### config.mk
export PLATFORM = asap7
export DESIGN_NAME = spmm_bsr_cmd_issuer
export DESIGN_NICKNAME = d
export VERILOG_FILES = /design/src/rtl/spmm_bsr_pkg.sv /design/src/rtl/spmm_cmd_fifo.sv /design/src/rtl/spmm_bsr_cmd_issuer.sv
export SDC_FILE = /design/constraint.sdc
export NUM_CORES = 1
export LEC_CHECK = 0
export ABC_CLOCK_PERIOD_IN_PS = 550
export BUFFER_PORTS_ARGS = -buffer_cell BUFx2_ASAP7_75t_R
export CORE_MARGIN = 0.75
export CORE_UTILIZATION = 54
export CORNER = BC
export CTS_BUF_LIST = BUFx8_ASAP7_75t_R BUFx16f_ASAP7_75t_R
export DETAILED_ROUTE_END_ITERATION = 16
export GPL_ROUTABILITY_DRIVEN = 0
export HOLD_SLACK_MARGIN = 8.0
export PLACE_DENSITY = 0.77
export SETUP_SLACK_MARGIN = 40.0
export SLEW_MARGIN = 20
export SYNTH_ARGS = -nofsm -noshare
export SYNTH_HDL_FRONTEND = slang
export SYNTH_SLANG_ARGS = --single-unit
### constraint.sdc
# times in ps, capacitances in fF
create_clock -name clk -period 550 [get_ports clk]
set_input_delay 110 -clock clk [delete_from_list [all_inputs] [get_ports clk]]
set_output_delay 110 -clock clk [all_outputs]
set_load 1 [all_outputs]
### src/rtl/spmm_bsr_pkg.sv
// Shared types for the spmm_bsr command issuer: response status codes, the
// issuer FSM states and the queued command descriptor.
package spmm_bsr_pkg;

  // Widest tag a descriptor can carry; instances use TAG_W <= this.
  localparam int SPMM_TAG_MAX_W = 16;

  typedef enum logic [1:0] {
    ST_OK       = 2'd0,
    ST_ZERO_DIM = 2'd1,
    ST_TIMEOUT  = 2'd2
  } rsp_status_e;

  typedef enum logic [2:0] {
    S_IDLE,
    S_ISSUE,
    S_WAIT,
    S_CAPTURE,
    S_RESP,
    S_DRAIN
  } issuer_state_e;

  typedef struct packed {
    logic [SPMM_TAG_MAX_W-1:0] tag;
    logic [15:0]               m_rows;
    logic [15:0]               s_tokens;
    logic [15:0]               head_dim;
  } spmm_cmd_t;

  function automatic logic has_zero_dim(input spmm_cmd_t c);
    return (c.m_rows == 16'd0) || (c.s_tokens == 16'd0) || (c.head_dim == 16'd0);
  endfunction

endpackage

### src/rtl/spmm_cmd_fifo.sv
// Synchronous FIFO of command descriptors; head is visible combinationally on dout.
module spmm_cmd_fifo
  import spmm_bsr_pkg::*;
#(
  parameter int DEPTH = 4
) (
  input  logic                     clk,
  input  logic                     rstn,
  input  logic                     push,
  input  logic                     pop,
  input  spmm_cmd_t                din,
  output spmm_cmd_t                dout,
  output logic                     full,
  output logic                     empty,
  output logic [$clog2(DEPTH):0]   count
);
  localparam int AW = $clog2(DEPTH);

  spmm_cmd_t   mem [DEPTH];
  logic [AW:0] wr_ptr;
  logic [AW:0] rd_ptr;
  logic        do_push;
  logic        do_pop;

  // Extra pointer bit separates full from empty when the indices match.
  assign count   = wr_ptr - rd_ptr;
  assign full    = (count == (AW+1)'(DEPTH));
  assign empty   = (count == '0);
  assign do_push = push && !full;
  assign do_pop  = pop && !empty;
  assign dout    = mem[rd_ptr[AW-1:0]];

  always_ff @(posedge clk or negedge rstn) begin
    if (!rstn) begin
      wr_ptr <= '0;
      rd_ptr <= '0;
    end else begin
      if (do_push) wr_ptr <= wr_ptr + 1'b1;
      if (do_pop)  rd_ptr <= rd_ptr + 1'b1;
    end
  end

  always_ff @(posedge clk) begin
    if (do_push) mem[wr_ptr[AW-1:0]] <= din;
  end

endmodule

### src/rtl/spmm_bsr_cmd_issuer.sv
// Queues SpMM descriptors and runs them one at a time through the spmm_bsr
// engine, returning a tagged checksum/status response for each.
module spmm_bsr_cmd_issuer
  import spmm_bsr_pkg::*;
#(
  parameter int CMD_DEPTH = 4,
  parameter int TAG_W     = 4,
  parameter int TMO_W     = 32
) (
  input  logic              clk,
  input  logic              rstn,
  input  logic              cmd_valid,
  output logic              cmd_ready,
  input  logic [TAG_W-1:0]  cmd_tag,
  input  logic [15:0]       cmd_m_rows,
  input  logic [15:0]       cmd_s_tokens,
  input  logic [15:0]       cmd_head_dim,
  input  logic [TMO_W-1:0]  cfg_timeout,
  output logic              eng_start,
  output logic [15:0]       eng_m_rows,
  output logic [15:0]       eng_s_tokens,
  output logic [15:0]       eng_head_dim,
  input  logic              eng_busy,
  input  logic              eng_done,
  input  logic [63:0]       eng_checksum,
  output logic              rsp_valid,
  input  logic              rsp_ready,
  output logic [TAG_W-1:0]  rsp_tag,
  output logic [63:0]       rsp_checksum,
  output logic [1:0]        rsp_status,
  output logic              idle
);
  localparam int CW = $clog2(CMD_DEPTH) + 1;

  issuer_state_e state, state_nxt;
  spmm_cmd_t     fifo_din, fifo_head;
  logic          fifo_push, fifo_pop, fifo_full, fifo_empty;
  logic [CW-1:0] fifo_count;
  logic [TMO_W-1:0] wdog;
  logic          wdog_hit;
  logic          drain;
  logic [TAG_W-1:0] tag_q;
  rsp_status_e   status_q;
  logic          unused_ok;

  assign fifo_din  = '{tag: SPMM_TAG_MAX_W'(cmd_tag), m_rows: cmd_m_rows,
                       s_tokens: cmd_s_tokens, head_dim: cmd_head_dim};
  assign cmd_ready = !fifo_full;
  assign fifo_push = cmd_valid && cmd_ready;

  spmm_cmd_fifo #(.DEPTH(CMD_DEPTH)) u_fifo (
    .clk   (clk),
    .rstn  (rstn),
    .push  (fifo_push),
    .pop   (fifo_pop),
    .din   (fifo_din),
    .dout  (fifo_head),
    .full  (fifo_full),
    .empty (fifo_empty),
    .count (fifo_count)
  );

  assign wdog_hit   = (cfg_timeout != '0) && (wdog == cfg_timeout - TMO_W'(1));
  assign eng_start  = (state == S_ISSUE);
  assign rsp_valid  = (state == S_RESP);
  assign rsp_tag    = tag_q;
  assign rsp_status = status_q;
  assign idle       = fifo_empty && (state == S_IDLE);
  assign unused_ok  = ^{eng_busy, fifo_count, fifo_head.tag};

  always_ff @(posedge clk or negedge rstn) begin
    if (!rstn) state <= S_IDLE;
    else       state <= state_nxt;
  end

  // eng_done has priority over the watchdog expiring in the same WAIT cycle.
  always_comb begin
    state_nxt = state;
    fifo_pop  = 1'b0;
    case (state)
      S_IDLE: begin
        if (!fifo_empty) begin
          fifo_pop  = 1'b1;
          state_nxt = has_zero_dim(fifo_head) ? S_RESP : S_ISSUE;
        end
      end
      S_ISSUE:   state_nxt = S_WAIT;
      S_WAIT: begin
        if (eng_done)      state_nxt = S_CAPTURE;
        else if (wdog_hit) state_nxt = S_RESP;
      end
      S_CAPTURE: state_nxt = S_RESP;
      S_RESP:    if (rsp_ready) state_nxt = drain ? S_DRAIN : S_IDLE;
      S_DRAIN:   if (eng_done) state_nxt = S_IDLE;
      default:   state_nxt = S_IDLE;
    endcase
  end

  always_ff @(posedge clk or negedge rstn) begin
    if (!rstn) begin
      eng_m_rows   <= '0;
      eng_s_tokens <= '0;
      eng_head_dim <= '0;
      tag_q        <= '0;
      rsp_checksum <= '0;
      status_q     <= ST_OK;
      wdog         <= '0;
      drain        <= 1'b0;
    end else begin
      case (state)
        S_IDLE: begin
          if (fifo_pop) begin
            eng_m_rows   <= fifo_head.m_rows;
            eng_s_tokens <= fifo_head.s_tokens;
            eng_head_dim <= fifo_head.head_dim;
            tag_q        <= TAG_W'(fifo_head.tag);
            if (has_zero_dim(fifo_head)) begin
              rsp_checksum <= '0;
              status_q     <= ST_ZERO_DIM;
            end
          end
        end
        S_ISSUE: wdog <= '0;
        S_WAIT: begin
          if (wdog != '1) wdog <= wdog + 1'b1;
          // A timed-out engine is still running; its late done must be absorbed.
          if (!eng_done && wdog_hit) begin
            rsp_checksum <= '0;
            status_q     <= ST_TIMEOUT;
            drain        <= 1'b1;
          end
        end
        S_CAPTURE: begin
          rsp_checksum <= eng_checksum;
          status_q     <= ST_OK;
        end
        S_DRAIN: if (eng_done) drain <= 1'b0;
        default: ;
      endcase
    end
  end

endmodule
==> results.toml, run 1 <==
[flow_run]
maxCapViolCount = 0

[global_routing]
grtUsageTotal_pct = 11.4
grt_pass1_vias = 16100
grt_first_pass_wirelength_mm = 8.15
grt_max_degree = 106
grt_overflow = 0

[pwr]
combPwrFrac_pct = 47.8
power.leakage_nw = 154
p_sw_share_pct = 35.7
pwr-share-seq_pct = 38.8
clockPowerShare_pct = 13.4
vdd_drop_max_v = 0.00749
p_int_w = 0.00343
power.density_mw_per_mm2 = 18500
switchingPower_w = 0.00190

[clocking]
ctsRootBufferMaster = "BUFx8"
cts.clk_slew.worst_paths_ps = 14
cts_buffer_depth = 3
cts_tree = "done"
postCtsSetupBuffers = 0
cts.repair.resized = 0
clk_latency_ps = 71
numCtsBuffers = 20
cts_hold_buffers = 0
htree_num_levels = 1
clock_sinks = 368

[die]
die_width_um = 23.3
core_region_area_um2 = 470
initial_utilization_pct = 54.6
die_h_um = 23.3
rows = 80
die-area_um2 = 543
io_pins = 276

[routing]
dr_wl_m4_um = 685
wirelength_mm = 5.27
drt_iter0_drc = 585
via_per_inst = 7.44
drt-m2-wl_mm = 1.92
via_count = 17900
antenna_left = 0
wl_per_cell_um = 2.19
drc_errors = 0
dr.pass1.iters = 5
route.m3.wl_mm = 2.48

[yosys]
yosys_register_bits = 368
postSynthAreaPerCell_um2 = 0.136
async_flop_share_pct = 43.5
netlist-cell-type-count = 35
yosys-top-cells-area = "DFFHQNx1 24%, DFFASRHQNx1 24%, AO21x1 8.5%, NOR2x1 7.4%, OA211x2 4.6%"
synth_top_area_share_pct = 23.6
netlist_area_um2 = 257
ys_seq_area_share_pct = 47.3
synth_cells = 1889
ys_dominant_reg_cell = "DFFHQNx1"
yosysTopAreaCell = "DFFHQNx1"
synth_warnings = 1

[placement]
place_inst = 2363
post-place-ws_ps = 84.9
io_buffers = 274
place_area_um2 = 280
hpwlAfterDp_mm = 3.55

[sta]
finalSetupViolCount = 0
period_needed_ps = 426
relSlewSlack_pct = 20.5
max_freq_mhz = 2350
grt_setup_unrepaired = "false"
setup_slack_ps = 124
hold_viol = 0
worst_pin_slew_ps = 254
fin_skew_ps = 8.55
slew_viol_final = 0
fin_setup_tns_ps = 0
fin_crit_sh_pct = 77.4

[cells_and_area]
nNetsFinal = 2381
drive_above_1_share_pct = 27.1
num_antenna_cells = 0
syn2layout_area_growth_pct = 12.2
finish.instance_area_um2 = 288
finalNonFillerCells = 2401

[critical_path]
endpoint_kind = "register"
crit_arrival_ps = 487
cp.required_ps = 611
cp-start-kind = "register"
worst-setup-path-type = "reg2reg"
worst-path-max-fanout = 77

[run_status]
outcome = "complete, no violations"

[worst_hold_path]
hold_class = "in2async"
power by group through the flow:
stage	Sequential, W	Combinational [W]	Clock (W)
after floorplan	0.00207	0.00216	0
after global placement	0.00209	0.00250	0
after detailed placement	0.00210	0.00252	0
after CTS	0.00207	0.00253	0.000721
after global routing	0.00209	0.00267	0.000748
final	0.00207	0.00255	0.000716
cell families after synthesis:
group / synth area share [%]
simple gates: 20.5
xor+xnor: 3.69
buf+inv: 8.08
compound gates: 20.5
flops: 47.3
other cells: 0.0170
Yosys cell counts, drive strengths merged (17+ instances only):
library cell	count
XNOR2	34
NAND2	109
DFFASRHQN	160
INV	240
OR4	46
AO32	66
OR5	17
XOR2	25
NOR2	217
AND3	26
BUF	131
DFFHQN	208
OR2	33
AO21	248
OA211	101
OAI21	28
OA21	63
AND2	23
OR3	78
state kept, by name, indices dropped and copies added (netlist names):
signal,flops
drain,1
u_fifo.mem,208
eng_s_tokens,16
state,3
eng_head_dim,16
u_fifo.wr_ptr,3
rsp_tag,4
wdog,32
rsp_checksum,64
rsp_status,2
eng_m_rows,16
u_fifo.rd_ptr,3
per-stage QoR:
step / hold slack, ps / power (W) / util (%)
floorplan: 40.4 / 0.00422 / -
global placement: 43.4 / 0.00459 / 59.5
detailed placement: 44.0 / 0.00462 / 59.5
CTS: 44.1 / 0.00533 / 61.1
global route: 28.4 / 0.00551 / 61.3
finish: 32.4 / 0.00533 / 61.3
worst paths after layout:
check | start | end | slack, ps | cells past startpoint
setup / recovery | u_fifo.rd_ptr[1] | rsp_checksum[53] | 124 | 9
hold reg to reg | wdog[31] | wdog[31] | 45 | 1
max in group asynchronous | rstn | rsp_checksum[17] | 389 | 4
setup reg to reg | u_fifo.rd_ptr[1] | rsp_checksum[53] | 124 | 9
min in group clk | wdog[31] | wdog[31] | 45 | 1
hold / removal | rstn | wdog[2] | 32 | 1
final cells by class:
cell class / count / area [µm²]
multi-input cells: 1149 / 115
clock inverters: 14 / 1.06
tie cells: 160 / 7.00
repair buffers: 288 / 22.0
well taps: 160 / 4.67
inverters: 240 / 10.5
flip-flops and latches: 368 / 121
clock buffers: 22 / 6.62
fillers: 2407 / 182
layer usage:
metal  vias up  part of all wire (%)  GRT usage (%)
M1        6872                     -              -
M2        9690                    36           27.4
M3        1140                    47           22.6
M4         163                    13           3.50
M5           0                   3.4           2.40
M6           0                     0              0
M7           -                     0              0
cells in the final DEF, fill, tap and decap left out, types with 7 or more instances in the layout:
cell type / n
AND2x2: 22
AND3x1: 24
AO21x1: 248
AO32x1: 66
BUFx16f: 21
BUFx2: 273
BUFx3: 7
DFFASRHQNx1: 160
DFFHQNx1: 208
INVx1: 243
NAND2x1: 109
NOR2x1: 217
NOR3x1: 8
OA211x2: 101
OA21x2: 63
OAI21x1: 28
OR2x2: 33
OR3x1: 78
OR4x1: 45
OR5x1: 17
TIEHIx1: 160
XNOR2x2: 34
XOR2x2: 25
critical path, cell delays in order, from the launching register on:
cell         delay, ps
DFFASRHQNx1         54
BUFx6f              29
OA211x2             53
OR4x1               30
OR5x1               38
OA222x2             30
OAI22x1             22
OAI21x1             13
BUFx3               35
AO32x1              42
Power figures use the tool's default switching activity.
==> inputs of run 2 (changes only) <==
- ABC_CLOCK_PERIOD_IN_PS: 550 -> 430
- clock period: 550 -> 430 ps (I/O delays scaled with it)
==> run 2 against run 1 <==
Worst hold slack lost 5.6 ps. Worst setup slack lost 62 ps. Wire length shrank 0.23%. Clock power grew 28%. Register-to-register slack lost 62 ps. Utilization grew 0.42 points. Largest power group unchanged.
==> results.toml, run 2 (synthesis results as in run 1) <==
[routing]
dr.pass1.iters = 4
wl_per_cell_um = 2.17
drt_iter0_drc = 540
antenna_left = 0
via_per_inst = 7.39
via_count = 17900
drt-m2-wl_mm = 1.91
dr_wl_m4_um = 647
wirelength_mm = 5.26
drc_errors = 0
route.m3.wl_mm = 2.47

[cells_and_area]
num_antenna_cells = 0
nNetsFinal = 2401
drive_above_1_share_pct = 27.7
final_cell_mix = "273 x BUFx2, 248 x AO21x1, 244 x INVx1"
largest_register_ffs = 208
syn2layout_area_growth_pct = 13.0
finalNonFillerCells = 2421
layout_commonest_cell = "BUFx2"

[die]
initial_utilization_pct = 54.6
rows = 80
core_region_area_um2 = 470
die-area_um2 = 543
io_pins = 276
die_h_um = 23.3
die_width_um = 23.3

[critical_path]
worst-setup-path-type = "reg2reg"
crit_slowest_cell = "DFFASRHQNx1"
crit_top_cell = "BUFx6f"
path_cells = "BUFx6f -> BUFx3 -> NAND2x1 -> OA211x2 -> OR4x1 -> OR5x1 -> OA222x2 -> OAI22x1 -> OAI21x1 -> BUFx6f -> AO32x1"
cp.required_ps = 490
crit_arrival_ps = 427
endpoint_kind = "register"
r2r_slack_ps = 63
max_stage_delay_ps = 46
worst-path-max-fanout = 64
cp-start-kind = "register"

[sta]
grt_setup_unrepaired = "false"
period_needed_ps = 367
fin_setup_tns_ps = 0
slew_viol_final = 0
whs_ps = 26.8
setup_slack_ps = 62.7
max_freq_mhz = 2720
relSlewSlack_pct = 40.6
fin_crit_sh_pct = 85.4
finalSetupViolCount = 0
worst_pin_slew_ps = 190
fin_skew_ps = 10.2
hold_viol = 0

[clocking]
cts_tree = "done"
clk_latency_ps = 73
cts_buffer_depth = 3
ctsRootBufferMaster = "BUFx8"
clock_sinks = 368
cts.clk_slew.worst_paths_ps = 14
numCtsBuffers = 20
htree_num_levels = 1

[placement]
place_inst = 2382
post-place-ws_ps = 30.1
hpwlAfterDp_mm = 3.72
io_buffers = 274

[flow_run]
maxCapViolCount = 0

[pwr]
power.leakage_nw = 156
vdd_drop_max_v = 0.0108
total_power_w = 0.00682
power.density_mw_per_mm2 = 23500

[global_routing]
grtUsageTotal_pct = 11.3
grt_overflow = 0
grt_first_pass_wirelength_mm = 8.11
grt_max_degree = 73
grt_pass1_vias = 16100

[worst_hold_path]
hold_class = "in2async"

[run_status]
outcome = "complete, no violations"
run 2: worst max-delay path, delay by kind of cell (launching register included):
kind | cells | cell delay, ps
AO/OA/AOI/OAI | 5 | 132
flip-flops | 1 | 46
AND/OR/NAND/NOR | 3 | 74
buffers and inverters | 3 | 71
run 2: final timing paths:
kind / from / end / depth (start not counted)
max: u_fifo.rd_ptr[1] / rsp_checksum[53] / 11
min: rstn / wdog[3] / 1
max reg2reg: u_fifo.rd_ptr[1] / rsp_checksum[53] / 11
min reg2reg: wdog[31] / wdog[31] / 1
max in group asynchronous: rstn / eng_s_tokens[3] / 2
min in group clk: cmd_head_dim[12] / u_fifo.mem[0][12] / 2
run 2: area by class of cell:
type	count	area (µm²)
Inverter	240	10.5
Clock buffer	23	6.65
Timing Repair Buffer	308	23.8
Multi-Input combinational cell	1149	115
Fill cell	2420	180
Clock inverter	13	1.37
Tie cell	160	7.00
Tap cell	160	4.67
Sequential cell	368	121
run 2: per-stage QoR:
stage	cell area (µm²)	utilization (%)
detailed placement	282	59.9
global placement	282	59.9
finish	290	61.7
CTS	290	61.6
global route	290	61.7
floorplan	264	-
run 2: what timing repair did:
action                                  in CTS  in global routing
hold endpoints to repair                     0                  0
hold buffers                                 0                  0
gates resized for setup                      0                  0
setup buffers                                0                  3
endpoints found under the setup margin       0                 63
run 2: routing by layer:
layer | vias up | global-route usage, % | part of all wire, %
M1 | 6912 | - | -
M2 | 9614 | 27.3 | 36
M3 | 1167 | 22.6 | 47
M4 | 197 | 2.93 | 12
M5 | 2 | 2.78 | 4.4
M6 | 0 | 0 | 0
M7 | - | 0 | 0
run 2: power breakdown:
group | internal (W) | leakage (nW) | total (W) | switching (W)
registers | 0.00227 | 50.2 | 0.00264 | 0.000377
logic | 0.00167 | 98.1 | 0.00326 | 0.00160
clock network | 0.000453 | 7.36 | 0.000914 | 0.000461
==> inputs of run 3 (changes only) <==
==> constraint.sdc (replaced) <==
# times in ps, capacitances in fF
create_clock -name clk -period 430 [get_ports clk]
set_input_delay 0 -clock clk [delete_from_list [all_inputs] [get_ports clk]]
set_output_delay 0 -clock clk [all_outputs]
set_load 1 [all_outputs]
==> run 3 against run 2 <==
Clock power decreased by 5.1%. Fmax decreased by 4.5%. Design area increased by 19%. Sequential cell count unchanged. Largest power group unchanged.
==> results.toml, run 3 (synthesis results as in run 1) <==
[run_status]
outcome = "complete, no violations"

[cells_and_area]
nNetsFinal = 3147
layout_commonest_cell = "BUFx2"
drive_above_1_share_pct = 45.6
final_cell_mix = "1027 x BUFx2, 248 x AO21x1, 244 x INVx1"
syn2layout_area_growth_pct = 34.0
largest_register_ffs = 208
fillers = 2080
num_antenna_cells = 0
finalNonFillerCells = 3165

[worst_hold_path]
hold_start = "cmd_head_dim[6]"
hold_class = "in2reg"
hold_depth = 7
hold_end = "u_fifo.mem[2][6]"

[die]
io_pins = 276
die_width_um = 23.3
die_h_um = 23.3
die-area_um2 = 543
rows = 80
core_region_area_um2 = 470
initial_utilization_pct = 54.6

[sta]
whs_ps = 9.39
slew_viol_final = 0
setup_slack_ps = 45.4
max_freq_mhz = 2600
worst_pin_slew_ps = 187
fin_skew_ps = 10.8
period_needed_ps = 385
finalSetupViolCount = 0
grt_setup_unrepaired = "false"
fin_setup_tns_ps = 0
hold_viol = 0
fin_crit_sh_pct = 89.4
relSlewSlack_pct = 41.6

[routing]
drt-m2-wl_mm = 2.17
wl_per_cell_um = 2.26
route.m3.wl_mm = 3.58
wirelength_mm = 7.16
via_count = 22700
dr.pass1.iters = 4
drt_iter0_drc = 692
drc_errors = 0
via_per_inst = 7.17
antenna_left = 0
dr_wl_m4_mm = 1.01

[pwr]
vdd_drop_max_v = 0.00801
power.leakage_nw = 188
power.density_mw_per_mm2 = 20800
total_power_w = 0.00716

[clocking]
cts_tree = "done"
clk_latency_ps = 72
numCtsBuffers = 19
ctsRootBufferMaster = "BUFx8"
cts.clk_slew.worst_paths_ps = 15
htree_num_levels = 1
clock_sinks = 368
cts_buffer_depth = 3

[placement]
io_buffers = 274
place_inst = 2376
post-place-ws_ps = 53.8
hpwlAfterDp_mm = 3.67

[global_routing]
grtUsageTotal_pct = 12.8
grt_overflow = 0
grt_first_pass_wirelength_mm = 9.23
grt_pass1_vias = 18800
grt_max_degree = 69

[critical_path]
timing.rr.start = "u_fifo.rd_ptr[0]"
endpoint_kind = "register"
worst-path-max-fanout = 64
rr_endpoint = "rsp_checksum[48]"
worst-setup-path-type = "reg2reg"
cp-start-kind = "register"
r2r_cells = 10
crit_arrival_ps = 444
crit_family = "compound AO/OA/AOI/OAI gates"
path_cells = "INVx1 -> BUFx3 -> OA211x2 -> OR4x1 -> OR5x1 -> OA222x2 -> OAI22x1 -> OAI21x1 -> BUFx4 -> AO32x1"
cp.buffers_inverters = 3
r2r_slack_ps = 45
crit_slowest_cell = "DFFASRHQNx1"
cp.required_ps = 489
max_stage_delay_ps = 47

[flow_run]
maxCapViolCount = 0
run 3: through the flow:
step	area, µm²	util [%]
floorplan	264	-
finish	344	73.1
CTS	324	68.8
global placement	281	59.9
global route	344	73.1
detailed placement	281	59.9
run 3: where the power goes:
part           leakage [nW]  switching [W]  internal, W
Clock                  6.63       0.000452     0.000415
Combinational           131        0.00176      0.00187
Sequential             50.2       0.000400      0.00227
run 3: per-layer routing:
layer	part of all wire [%]	track usage (%)
M7	0.13	0
M6	0.056	0
M5	5.4	2.25
M4	14	2.91
M3	50	27.4
M2	30	30.0
run 3: repair_timing:
item / 4_1_cts / 5_1_grt
setup buffers: 0 / 1
hold buffers: 483 / 271
endpoints found under the hold margin: 335 / 96
resized for setup: 0 / 1
setup endpoints to repair: 0 / 53
run 3: layout make-up:
type,instances,area (µm²),share of cell area (%)
clock buffers,21,6.15,1.79
clock inverters,12,0.773,0.225
inverters,240,10.5,3.05
multi-input cells,1149,115,33.4
flip-flops and latches,368,121,35.3
well taps,160,4.67,1.36
tie cells,160,7.00,2.04
repair buffers,1055,78.6,22.8
run 3: worst reg2reg max path: stages, from the launching register on:
cell,delay [ps]
DFFASRHQNx1,47
INVx1,11
BUFx3,31
OA211x2,55
OR4x1,31
OR5x1,38
OA222x2,31
OAI22x1,24
OAI21x1,12
BUFx4,43
AO32x1,55
run 3: worst max path at each step:
stage,depth (start not counted),from,end,slack [ps]
2_1_floorplan,11,u_fifo.rd_ptr[1],rsp_checksum[0],114
3_3_place_gp,10,u_fifo.rd_ptr[1],rsp_checksum[52],55
3_5_place_dp,10,u_fifo.rd_ptr[1],rsp_checksum[24],54
4_1_cts,10,u_fifo.rd_ptr[1],rsp_checksum[52],48
5_1_grt,10,u_fifo.rd_ptr[0],rsp_checksum[46],45
6_report,10,u_fifo.rd_ptr[0],rsp_checksum[48],45
